**src/rtl/dmx_pkg.sv**
```systemverilog
// Shared widths, slew FSM encoding and read response type for the DMX channel store.
package dmx_pkg;
  localparam int DMX_ADDR_W       = 9;
  localparam int DMX_DATA_W       = 8;
  localparam int DMX_MAX_CHANNELS = 512;

  typedef enum logic [1:0] {
    SLEW_IDLE = 2'd0,
    SLEW_SCAN = 2'd1,
    SLEW_DONE = 2'd2
  } slew_state_e;

  typedef struct packed {
    logic [DMX_ADDR_W-1:0] addr;
    logic [DMX_DATA_W-1:0] data;
  } rd_rsp_t;
endpackage

```
**src/rtl/dmx_slew_step.sv**
```systemverilog
// Next level of one channel: move current toward target by at most step, never past it.
module dmx_slew_step
  import dmx_pkg::*;
(
  input  logic [DMX_DATA_W-1:0] current,
  input  logic [DMX_DATA_W-1:0] target,
  input  logic [DMX_DATA_W-1:0] step,
  output logic [DMX_DATA_W-1:0] level_next
);
  logic [DMX_DATA_W:0] diff;

  always_comb begin
    diff       = '0;
    level_next = current;
    if (target > current) begin
      diff = {1'b0, target} - {1'b0, current};
      level_next = (diff > {1'b0, step}) ? current + step : target;
    end else if (current > target) begin
      diff = {1'b0, current} - {1'b0, target};
      level_next = (diff > {1'b0, step}) ? current - step : target;
    end
  end
endmodule

```
**src/rtl/dmx_channel_store.sv**
```systemverilog
// Per-channel level store feeding the DMX512 writer; optional per-packet slew (DMX_SLEW_EN).
module dmx_channel_store
  import dmx_pkg::*;
#(
  parameter int                  NUM_CHANNELS = 6,
  parameter logic [DMX_DATA_W-1:0] SLEW_STEP  = 8'd4
) (
  input  logic                  clk,
  input  logic                  reset,
  input  logic                  wr_en,
  input  logic [DMX_ADDR_W-1:0] wr_addr,
  input  logic [DMX_DATA_W-1:0] wr_data,
  input  logic                  frame_tick,
  input  logic                  request_pulse,
  input  logic [DMX_ADDR_W-1:0] request_addr,
  output logic [DMX_ADDR_W-1:0] addr,
  output logic [DMX_DATA_W-1:0] data,
  output logic                  data_valid,
  output logic                  busy,
  output logic                  overrun
);
  logic [NUM_CHANNELS-1:0][DMX_DATA_W-1:0] cur;
  logic [DMX_DATA_W-1:0]                   rd_val;
  rd_rsp_t                                 rsp;

  // Address decode by compare keeps out-of-range addresses reading as 0.
  always_comb begin
    rd_val = '0;
    for (int i = 0; i < NUM_CHANNELS; i++)
      if (request_addr == DMX_ADDR_W'(i + 1)) rd_val = cur[i];
  end

  always_ff @(posedge clk) begin
    if (reset) begin
      rsp        <= '0;
      data_valid <= 1'b0;
    end else begin
      data_valid <= request_pulse;
      if (request_pulse) rsp <= '{addr: request_addr, data: rd_val};
    end
  end

  assign addr = rsp.addr;
  assign data = rsp.data;

`ifdef DMX_SLEW_EN
  logic [NUM_CHANNELS-1:0][DMX_DATA_W-1:0] tgt;
  slew_state_e                             state, state_nxt;
  logic [DMX_ADDR_W-1:0]                   idx;
  logic                                    scan_en;
  logic [DMX_DATA_W-1:0]                   cur_sel, tgt_sel, step_out;

  always_ff @(posedge clk) begin
    if (reset) state <= SLEW_IDLE;
    else       state <= state_nxt;
  end

  always_comb begin
    state_nxt = state;
    case (state)
      SLEW_IDLE: if (frame_tick) state_nxt = SLEW_SCAN;
      SLEW_SCAN: if (idx == DMX_ADDR_W'(NUM_CHANNELS)) state_nxt = SLEW_DONE;
      SLEW_DONE: state_nxt = SLEW_IDLE;
      default:   state_nxt = SLEW_IDLE;
    endcase
  end

  always_comb begin
    busy    = (state != SLEW_IDLE);
    scan_en = (state == SLEW_SCAN);
  end

  always_ff @(posedge clk) begin
    if (reset) begin
      idx     <= '0;
      overrun <= 1'b0;
    end else begin
      if (state == SLEW_IDLE && frame_tick) idx <= DMX_ADDR_W'(1);
      else if (scan_en)                     idx <= idx + 1'b1;
      if (frame_tick && busy) overrun <= 1'b1;
    end
  end

  always_comb begin
    cur_sel = '0;
    tgt_sel = '0;
    for (int i = 0; i < NUM_CHANNELS; i++)
      if (idx == DMX_ADDR_W'(i + 1)) begin
        cur_sel = cur[i];
        tgt_sel = tgt[i];
      end
  end

  dmx_slew_step u_step (
    .current    (cur_sel),
    .target     (tgt_sel),
    .step       (SLEW_STEP),
    .level_next (step_out)
  );

  // The scan step samples tgt before this edge, so a same-cycle write lands on the next pass.
  always_ff @(posedge clk) begin
    if (reset) begin
      tgt <= '0;
      cur <= '0;
    end else begin
      for (int i = 0; i < NUM_CHANNELS; i++) begin
        if (wr_en && wr_addr == DMX_ADDR_W'(i + 1)) tgt[i] <= wr_data;
        if (scan_en && idx == DMX_ADDR_W'(i + 1))   cur[i] <= step_out;
      end
    end
  end
`else
  logic                  unused_tick;
  logic [DMX_DATA_W-1:0] unused_step;
  assign unused_tick = frame_tick;
  assign unused_step = SLEW_STEP;
  assign busy        = 1'b0;
  assign overrun     = 1'b0;

  always_ff @(posedge clk) begin
    if (reset) cur <= '0;
    else
      for (int i = 0; i < NUM_CHANNELS; i++)
        if (wr_en && wr_addr == DMX_ADDR_W'(i + 1)) cur[i] <= wr_data;
  end
`endif
endmodule

```
**config.mk**
```make
export PLATFORM = asap7
export DESIGN_NAME = dmx_channel_store
export DESIGN_NICKNAME = d
export VERILOG_FILES = /design/src/rtl/dmx_pkg.sv /design/src/rtl/dmx_slew_step.sv /design/src/rtl/dmx_channel_store.sv
export SDC_FILE = /design/constraint.sdc
export NUM_CORES = 1
export LEC_CHECK = 0
export BUFFER_PORTS_ARGS = -buffer_cell BUFx2_ASAP7_75t_R
export CAP_MARGIN = 20
export CORE_MARGIN = 1
export CORE_UTILIZATION = 35
export CORNER = BC
export CTS_CLUSTER_DIAMETER = 40
export DETAILED_ROUTE_END_ITERATION = 7
export GPL_TIMING_DRIVEN = 1
export PLACE_DENSITY_LB_ADDON = 0.25
export SLEW_MARGIN = 40
export SYNTH_ARGS = -nofsm -noshare
export SYNTH_HDL_FRONTEND = slang
export SYNTH_SLANG_ARGS = --single-unit
```
**constraint.sdc**
```tcl
# times in ps, capacitances in fF
create_clock -name clk -period 180 [get_ports clk]
set_clock_uncertainty 10 [all_clocks]
set_input_delay 9 -clock clk [delete_from_list [all_inputs] [get_ports clk]]
set_output_delay 9 -clock clk [all_outputs]
set_load 1 [all_outputs]
```
==> flow_metrics.tcl, run 1 <==
set metrics [dict create \
    status "completed" \
    synthSimpleGateAreaFrac_pct 17.2 \
    pwr-share-seq_pct 48.3 \
    start_kind "primary input" \
    viasPerCell 6.57 \
    grt_pass1_vias 3091 \
    syn_to_final_growth_pct 22.2 \
    arrival_ps 176 \
    diodes 0 \
    path_max_fanout 14 \
    min_path_type "in2reg" \
    port_buffers 47 \
    r2r_end "data[2]" \
    reg2reg_depth 4 \
    syn_area_per_cell_um2 0.134 \
    route.detailed.drc 0 \
    fp.dieW_um 13.4 \
    r2r_start "cur[10]" \
    h-tree-depth 3 \
    hpwl_um 641 \
    slew_headroom_pct 70.8 \
    cts_root_buffer "BUFx4" \
    peakVddDrop_mv 10.0 \
    synth_area_leaders "DFFHQNx1 43%, OA211x2 17%, NAND2x1 13%" \
    path_clk_slew_ps 17 \
    min-delay-start "wr_data[0]" \
    async_reset_ff_share_pct 0 \
    crit_type "in2reg" \
    holdPathStages 4 \
    num_vias 3320 \
    setup_viol 0 \
    drt-initial-drc-count 52 \
    reg2reg_setup_slack_ps 50 \
    pin_count 51 \
    power.internal_w 0.000916 \
    pwr-share-clk_pct 40.8 \
    dr.pass1.iters 6 \
    endpoint_kind "flip-flop" \
    clock.fmax_ghz 6.94 \
    fin_crit_sh_pct 80.1 \
    combPwrFrac_pct 10.9 \
    worst_pin_slew_ps 93.6 \
    post_cts_resized 0 \
    fillers 638 \
    core_area_um2 125 \
    drive_gt1_share_pct 48.5 \
    whs_endpoint "cur[0]" \
    wl_um 917 \
    grt_first_pass_wirelength_um 1480 \
    yosys_warnings 1 \
    cts_max_path_buffers 2 \
    power.density_nw_per_um2 21200 \
    synth_cells 337 \
    row_count 41 \
    chipHeight_um 13.4 \
    fin_crit_ps 144 \
    synth_comb_area_leader "compound AO/OA/AOI/OAI gates" \
    cts_sinks 66 \
    detail-route-antenna-nets 0 \
    cts_buffers 9 \
    cp.required_ps 212 \
    yosysUniqueCellTypes 26 \
    ys.flop_type "DFFHQNx1" \
    die_area_um2 179 \
    holdWs_ps 1.41 \
    start_util_pct 36.2 \
    finalHoldViolCount 0 \
    routedWlPerCell_um 1.82 \
    maxCapViolations 0 \
    fin_nets 451 \
    grt_max_degree 37 \
    synth_seq_area_share_pct 42.6 \
    routabilityCongestion 0.532 \
    design_power_total_w 0.00117 \
    syn_area_um2 45.2 \
    grt.total_usage_pct 6.40 \
    drv_slew 0 \
    synth-compound-area-share_pct 31.8 \
    grt.overflow.total 0 \
    synth_fa_ha_area_share_pct 0 \
    synth_top_cell_by_area "DFFHQNx1" \
    cts_tree "done" \
    p_sw_w 0.000256 \
    yosys_register_bits 66 \
    synthDominantCellAreaShare_pct 42.6 \
    swShare_pct 21.8 \
    synth_xor_area_share_pct 0 \
    insertion_delay_ps 46 \
    rsz0062_at_grt "no" \
    leakagePower_nw 34.7 \
]
==> cell type report <==
type / instances / area, um2 / share of cell area (%)
Timing Repair Buffer: 102 / 8.21 / 14.9
Sequential cell: 66 / 19.2 / 34.8
Clock buffer: 14 / 2.01 / 3.64
Tie cell: 2 / 0.0875 / 0.158
Tap cell: 82 / 2.39 / 4.33
Multi-Input combinational cell: 212 / 22.1 / 40.0
Inverter: 27 / 1.18 / 2.14
==> flip-flops by register name (all words and copies together), names as in the netlist <==
| signal | count |
|---|---|
| data_valid | 1 |
| cur | 48 |
| addr | 9 |
| data | 8 |
==> synthesized netlist by cell type, types with 2 or more instances <==
library cell	count
AND2x2	2
AO21x1	12
AO221x1	3
AO22x1	6
AOI21x1	4
BUFx2	25
BUFx3	3
DFFHQNx1	66
INVx1	27
NAND2x1	65
OA211x2	65
OA21x2	16
OAI21x1	18
OR2x2	3
OR3x1	5
OR4x1	2
OR4x2	2
OR5x1	5
==> critical path, cell delays in order <==
cell,delay (ps)
BUFx2,11
BUFx2,14
OR4x1,34
OR5x1,37
BUFx6f,18
OA211x2,30
AO22x2,19
==> cell families (layout without fill, tap and decap cells) <==
| logic type | count (synthesis) | in the layout |
|---|---|---|
| AO/OA/AOI/OAI | 126 | 126 |
| AND/OR/NAND/NOR | 86 | 86 |
| flip-flops | 66 | 66 |
| buffers and inverters | 58 | 143 |
| other | 1 | 2 |
==> placed cells by master, fill, tap and decap left out, drive strengths merged <==
cell,count
AND2,2
AND3,1
AO21,12
AO22,7
AO221,3
AOI21,4
BUF,116
DFFHQN,66
INV,27
NAND2,65
NOR2,1
OA21,16
OA211,65
OAI21,18
OAI22,1
OR2,3
OR3,5
OR4,4
OR5,5
TIELO,2
==> stage by stage <==
step / utilization [%] / setup TNS [ps] / worst slack, ps / std cells / area (um2)
floorplan: - / 0 / 0.300 / 338 / 45.2
global placement: 40.4 / -0.480 / -0.480 / 453 / 50.4
detailed placement: 40.4 / -0.932 / -0.932 / 453 / 50.4
CTS: 44.2 / 0 / 39.9 / 505 / 55.2
global route: 44.2 / 0 / 34.2 / 505 / 55.2
finish: 44.2 / 0 / 35.9 / 505 / 55.2
==> power groups by stage <==
stage	logic [W]	registers, W	clock network (W)
final	0.000128	0.000566	0.000478
after global routing	0.000135	0.000565	0.000499
after CTS	0.000128	0.000566	0.000483
after detailed placement	0.000109	0.000585	0
after global placement	0.000109	0.000585	0
after floorplan	0.0000705	0.000584	0
==> repair_timing <==
action                                 4_1_cts  5_1_grt
setup buffers                                0        0
hold buffers                                38        0
endpoints found under the hold margin       62        0
==> metal layers <==
metal	wire, um	vias to the layer above	global-route usage (%)
M1	-	1351	-
M2	402	1775	15.7
M3	414	164	11.8
M4	72	30	2.13
M5	28	0	1.86
M6	0	0	0
M7	0	-	0
==> worst max path at each step <==
stage | from | to | cells past startpoint
5_1_grt | request_addr[5] | data[0] | 7
2_1_floorplan | wr_addr[7] | cur[22] | 6
4_1_cts | request_addr[5] | data[0] | 7
3_3_place_gp | request_addr[5] | data[2] | 7
3_5_place_dp | request_addr[5] | data[2] | 6
6_report | request_addr[4] | data[5] | 7
No activity file was read; power rests on OpenSTA's default activity.
==> run 2: changes to the inputs <==
- clock period: 180 -> 120 ps (I/O delays scaled with it)
==> run 2 against run 1 <==
The run now ends with setup timing unresolved. Register-to-register slack got worse by 58 ps. Global-route usage rose by 0.27 points. Cell count is 13% higher. Core utilization is 5.2 points higher. Routed wire length increased by 2.4%. Clock power is 68% higher. Largest cell class unchanged.
==> flow_metrics.tcl, run 2 (synthesis results as in run 1) <==
set metrics [dict create \
    final_cells 570 \
    cts_buffers 9 \
    dp_slack_ps -55.5 \
    cts_root_buffer "BUFx4" \
    path_max_fanout 2 \
    combPwrFrac_pct 13.3 \
    final_cell_mix "78 x BUFx2, 73 x BUFx3, 66 x DFFHQNx1" \
    slew_headroom_pct 82.2 \
    insertion_delay_ps 46 \
    grt.total_usage_pct 6.67 \
    syn_to_final_growth_pct 36.5 \
    row_count 41 \
    viasPerCell 6.36 \
    maxCapViolations 0 \
    fin_nets 514 \
    wl_um 939 \
    pwr-share-clk_pct 42.3 \
    endpoint_kind "output port" \
    regMostFlops "cur" \
    wl_m2_um 414 \
    dp.cells 489 \
    power.internal_w 0.00148 \
    h-tree-depth 3 \
    port_buffers 47 \
    p_sw_w 0.000420 \
    grt_first_pass_wirelength_um 1550 \
    worst_pin_slew_ps 57.1 \
    rsz0062_at_grt "yes" \
    die_area_um2 179 \
    startpoint "data[3]" \
    path_buf_inv 3 \
    clock.fmax_ghz 7.52 \
    cpLargestDelayFamily "flip-flops" \
    cp_common_cell "BUFx3" \
    diodes 0 \
    start_util_pct 36.2 \
    path_clk_slew_ps 17 \
    cts_max_path_buffers 2 \
    routedWlPerCell_um 1.65 \
    drv_slew 0 \
    num_vias 3627 \
    hpwl_um 636 \
    detail-route-antenna-nets 0 \
    drt-initial-drc-count 93 \
    min-delay-start "request_pulse" \
    finalSetupTns_ps -195 \
    fin_util_pct 49.4 \
    chipHeight_um 13.4 \
    crit_type "reg2out" \
    cp.required_ps 104 \
    leakagePower_nw 41.5 \
    dr.pass1.iters 4 \
    pin_count 51 \
    grt_max_degree 23 \
    setup_slack_ps -12.9 \
    mostFrequentLayoutCell "BUFx2" \
    status "finished with violations" \
    core_area_um2 125 \
    routabilityCongestion 0.541 \
    pwr-share-seq_pct 44.5 \
    violations "setup timing" \
    swShare_pct 22.1 \
    start_kind "flip-flop" \
    arrival_ps 117 \
    cts_sinks 66 \
    grt_pass1_vias 3393 \
    dr_wl_m4_um 53 \
    critPathSlowestCell "DFFHQNx1" \
    critPathMaxStageDelay_ps 37 \
    setup_viol 32 \
    largest_reg_flops 48 \
    grt.overflow.total 0 \
    worstPathCellList "INVx1 > BUFx3 > BUFx3" \
    route.detailed.drc 0 \
    finalHoldViolCount 0 \
    peakVddDrop_mv 12.6 \
    fp.dieW_um 13.4 \
    power.density_nw_per_um2 30900 \
    cts_tree "done" \
    min_path_type "in2reg" \
    route.m3.wl_um 423 \
    r2r_start "data[5]" \
    fin_crit_ps 133 \
    drive_gt1_share_pct 55.3 \
    fin_crit_sh_pct 111 \
]
-- run 2: cell types whose count changed in the layout (fill, tap and decap cells not counted) --
| cell | change |
|---|---|
| BUFx6f | +8 |
| BUFx4f | -1 |
| BUFx3 | +65 |
| BUFx12 | -1 |
| INVx5 | +1 |
| BUFx24 | +1 |
| BUFx2 | -8 |
-- run 2: repair_timing --
item                       CTS  global route
gates resized for setup     25             0
hold buffers                47             0
pin swaps                    8             0
setup buffers               16             0
hold endpoints to repair    64             0
setup endpoints to repair   36            34
cloned                       2             0
-- run 2: worst paths after layout --
kind                            cells after the start       to  slack, ps
worst max register to register                      5  data[5]         -9
worst min-delay path                                4  addr[2]          4
worst max-delay path                                3  data[3]        -13
worst min register to register                      2  data[5]         38
-- run 2: layout make-up --
cell class | instances | area (um2)
well taps | 82 | 2.39
multi-input cells | 212 | 22.1
fillers | 670 | 63.2
clock buffers | 15 | 2.25
clock inverters | 1 | 0.102
inverters | 27 | 1.18
tie cells | 2 | 0.0875
flip-flops and latches | 66 | 19.2
repair buffers | 165 | 14.3
-- run 2: metal layers --
layer  vias to the layer above  part of all wire [%]  global-route usage, %
M5                           0                   5.1                   3.06
M6                           0                     0                      0
M4                          43                   5.6                   1.61
M1                        1479                     -                      -
M7                           -                     0                      0
M3                         168                    45                   12.4
M2                        1937                    44                   15.7
-- run 2: per-stage QoR --
stage	hold WS, ps	instance area (um2)	total power [W]
floorplan	6.71	46.0	0.000983
global placement	19.0	53.9	0.00107
detailed placement	19.1	53.9	0.00107
CTS	2.40	61.7	0.00191
global route	3.56	61.7	0.00195
finish	4.33	61.7	0.00190
-- run 2: worst reg2reg max path, stage delays in order (launching register included) --
cell and delay [ps]:
DFFHQNx1 37, INVx1 8, BUFx3 13, OA21x2 17, OA211x2 25, AO22x2 18
-- run 2: power groups by stage --
stage / combinational [W] / clock [W] / sequential, W
after floorplan: 0.000106 / 0 / 0.000877
after global placement: 0.000190 / 0 / 0.000877
after detailed placement: 0.000192 / 0 / 0.000877
after CTS: 0.000253 / 0.000813 / 0.000847
after global routing: 0.000265 / 0.000834 / 0.000846
final: 0.000253 / 0.000805 / 0.000847
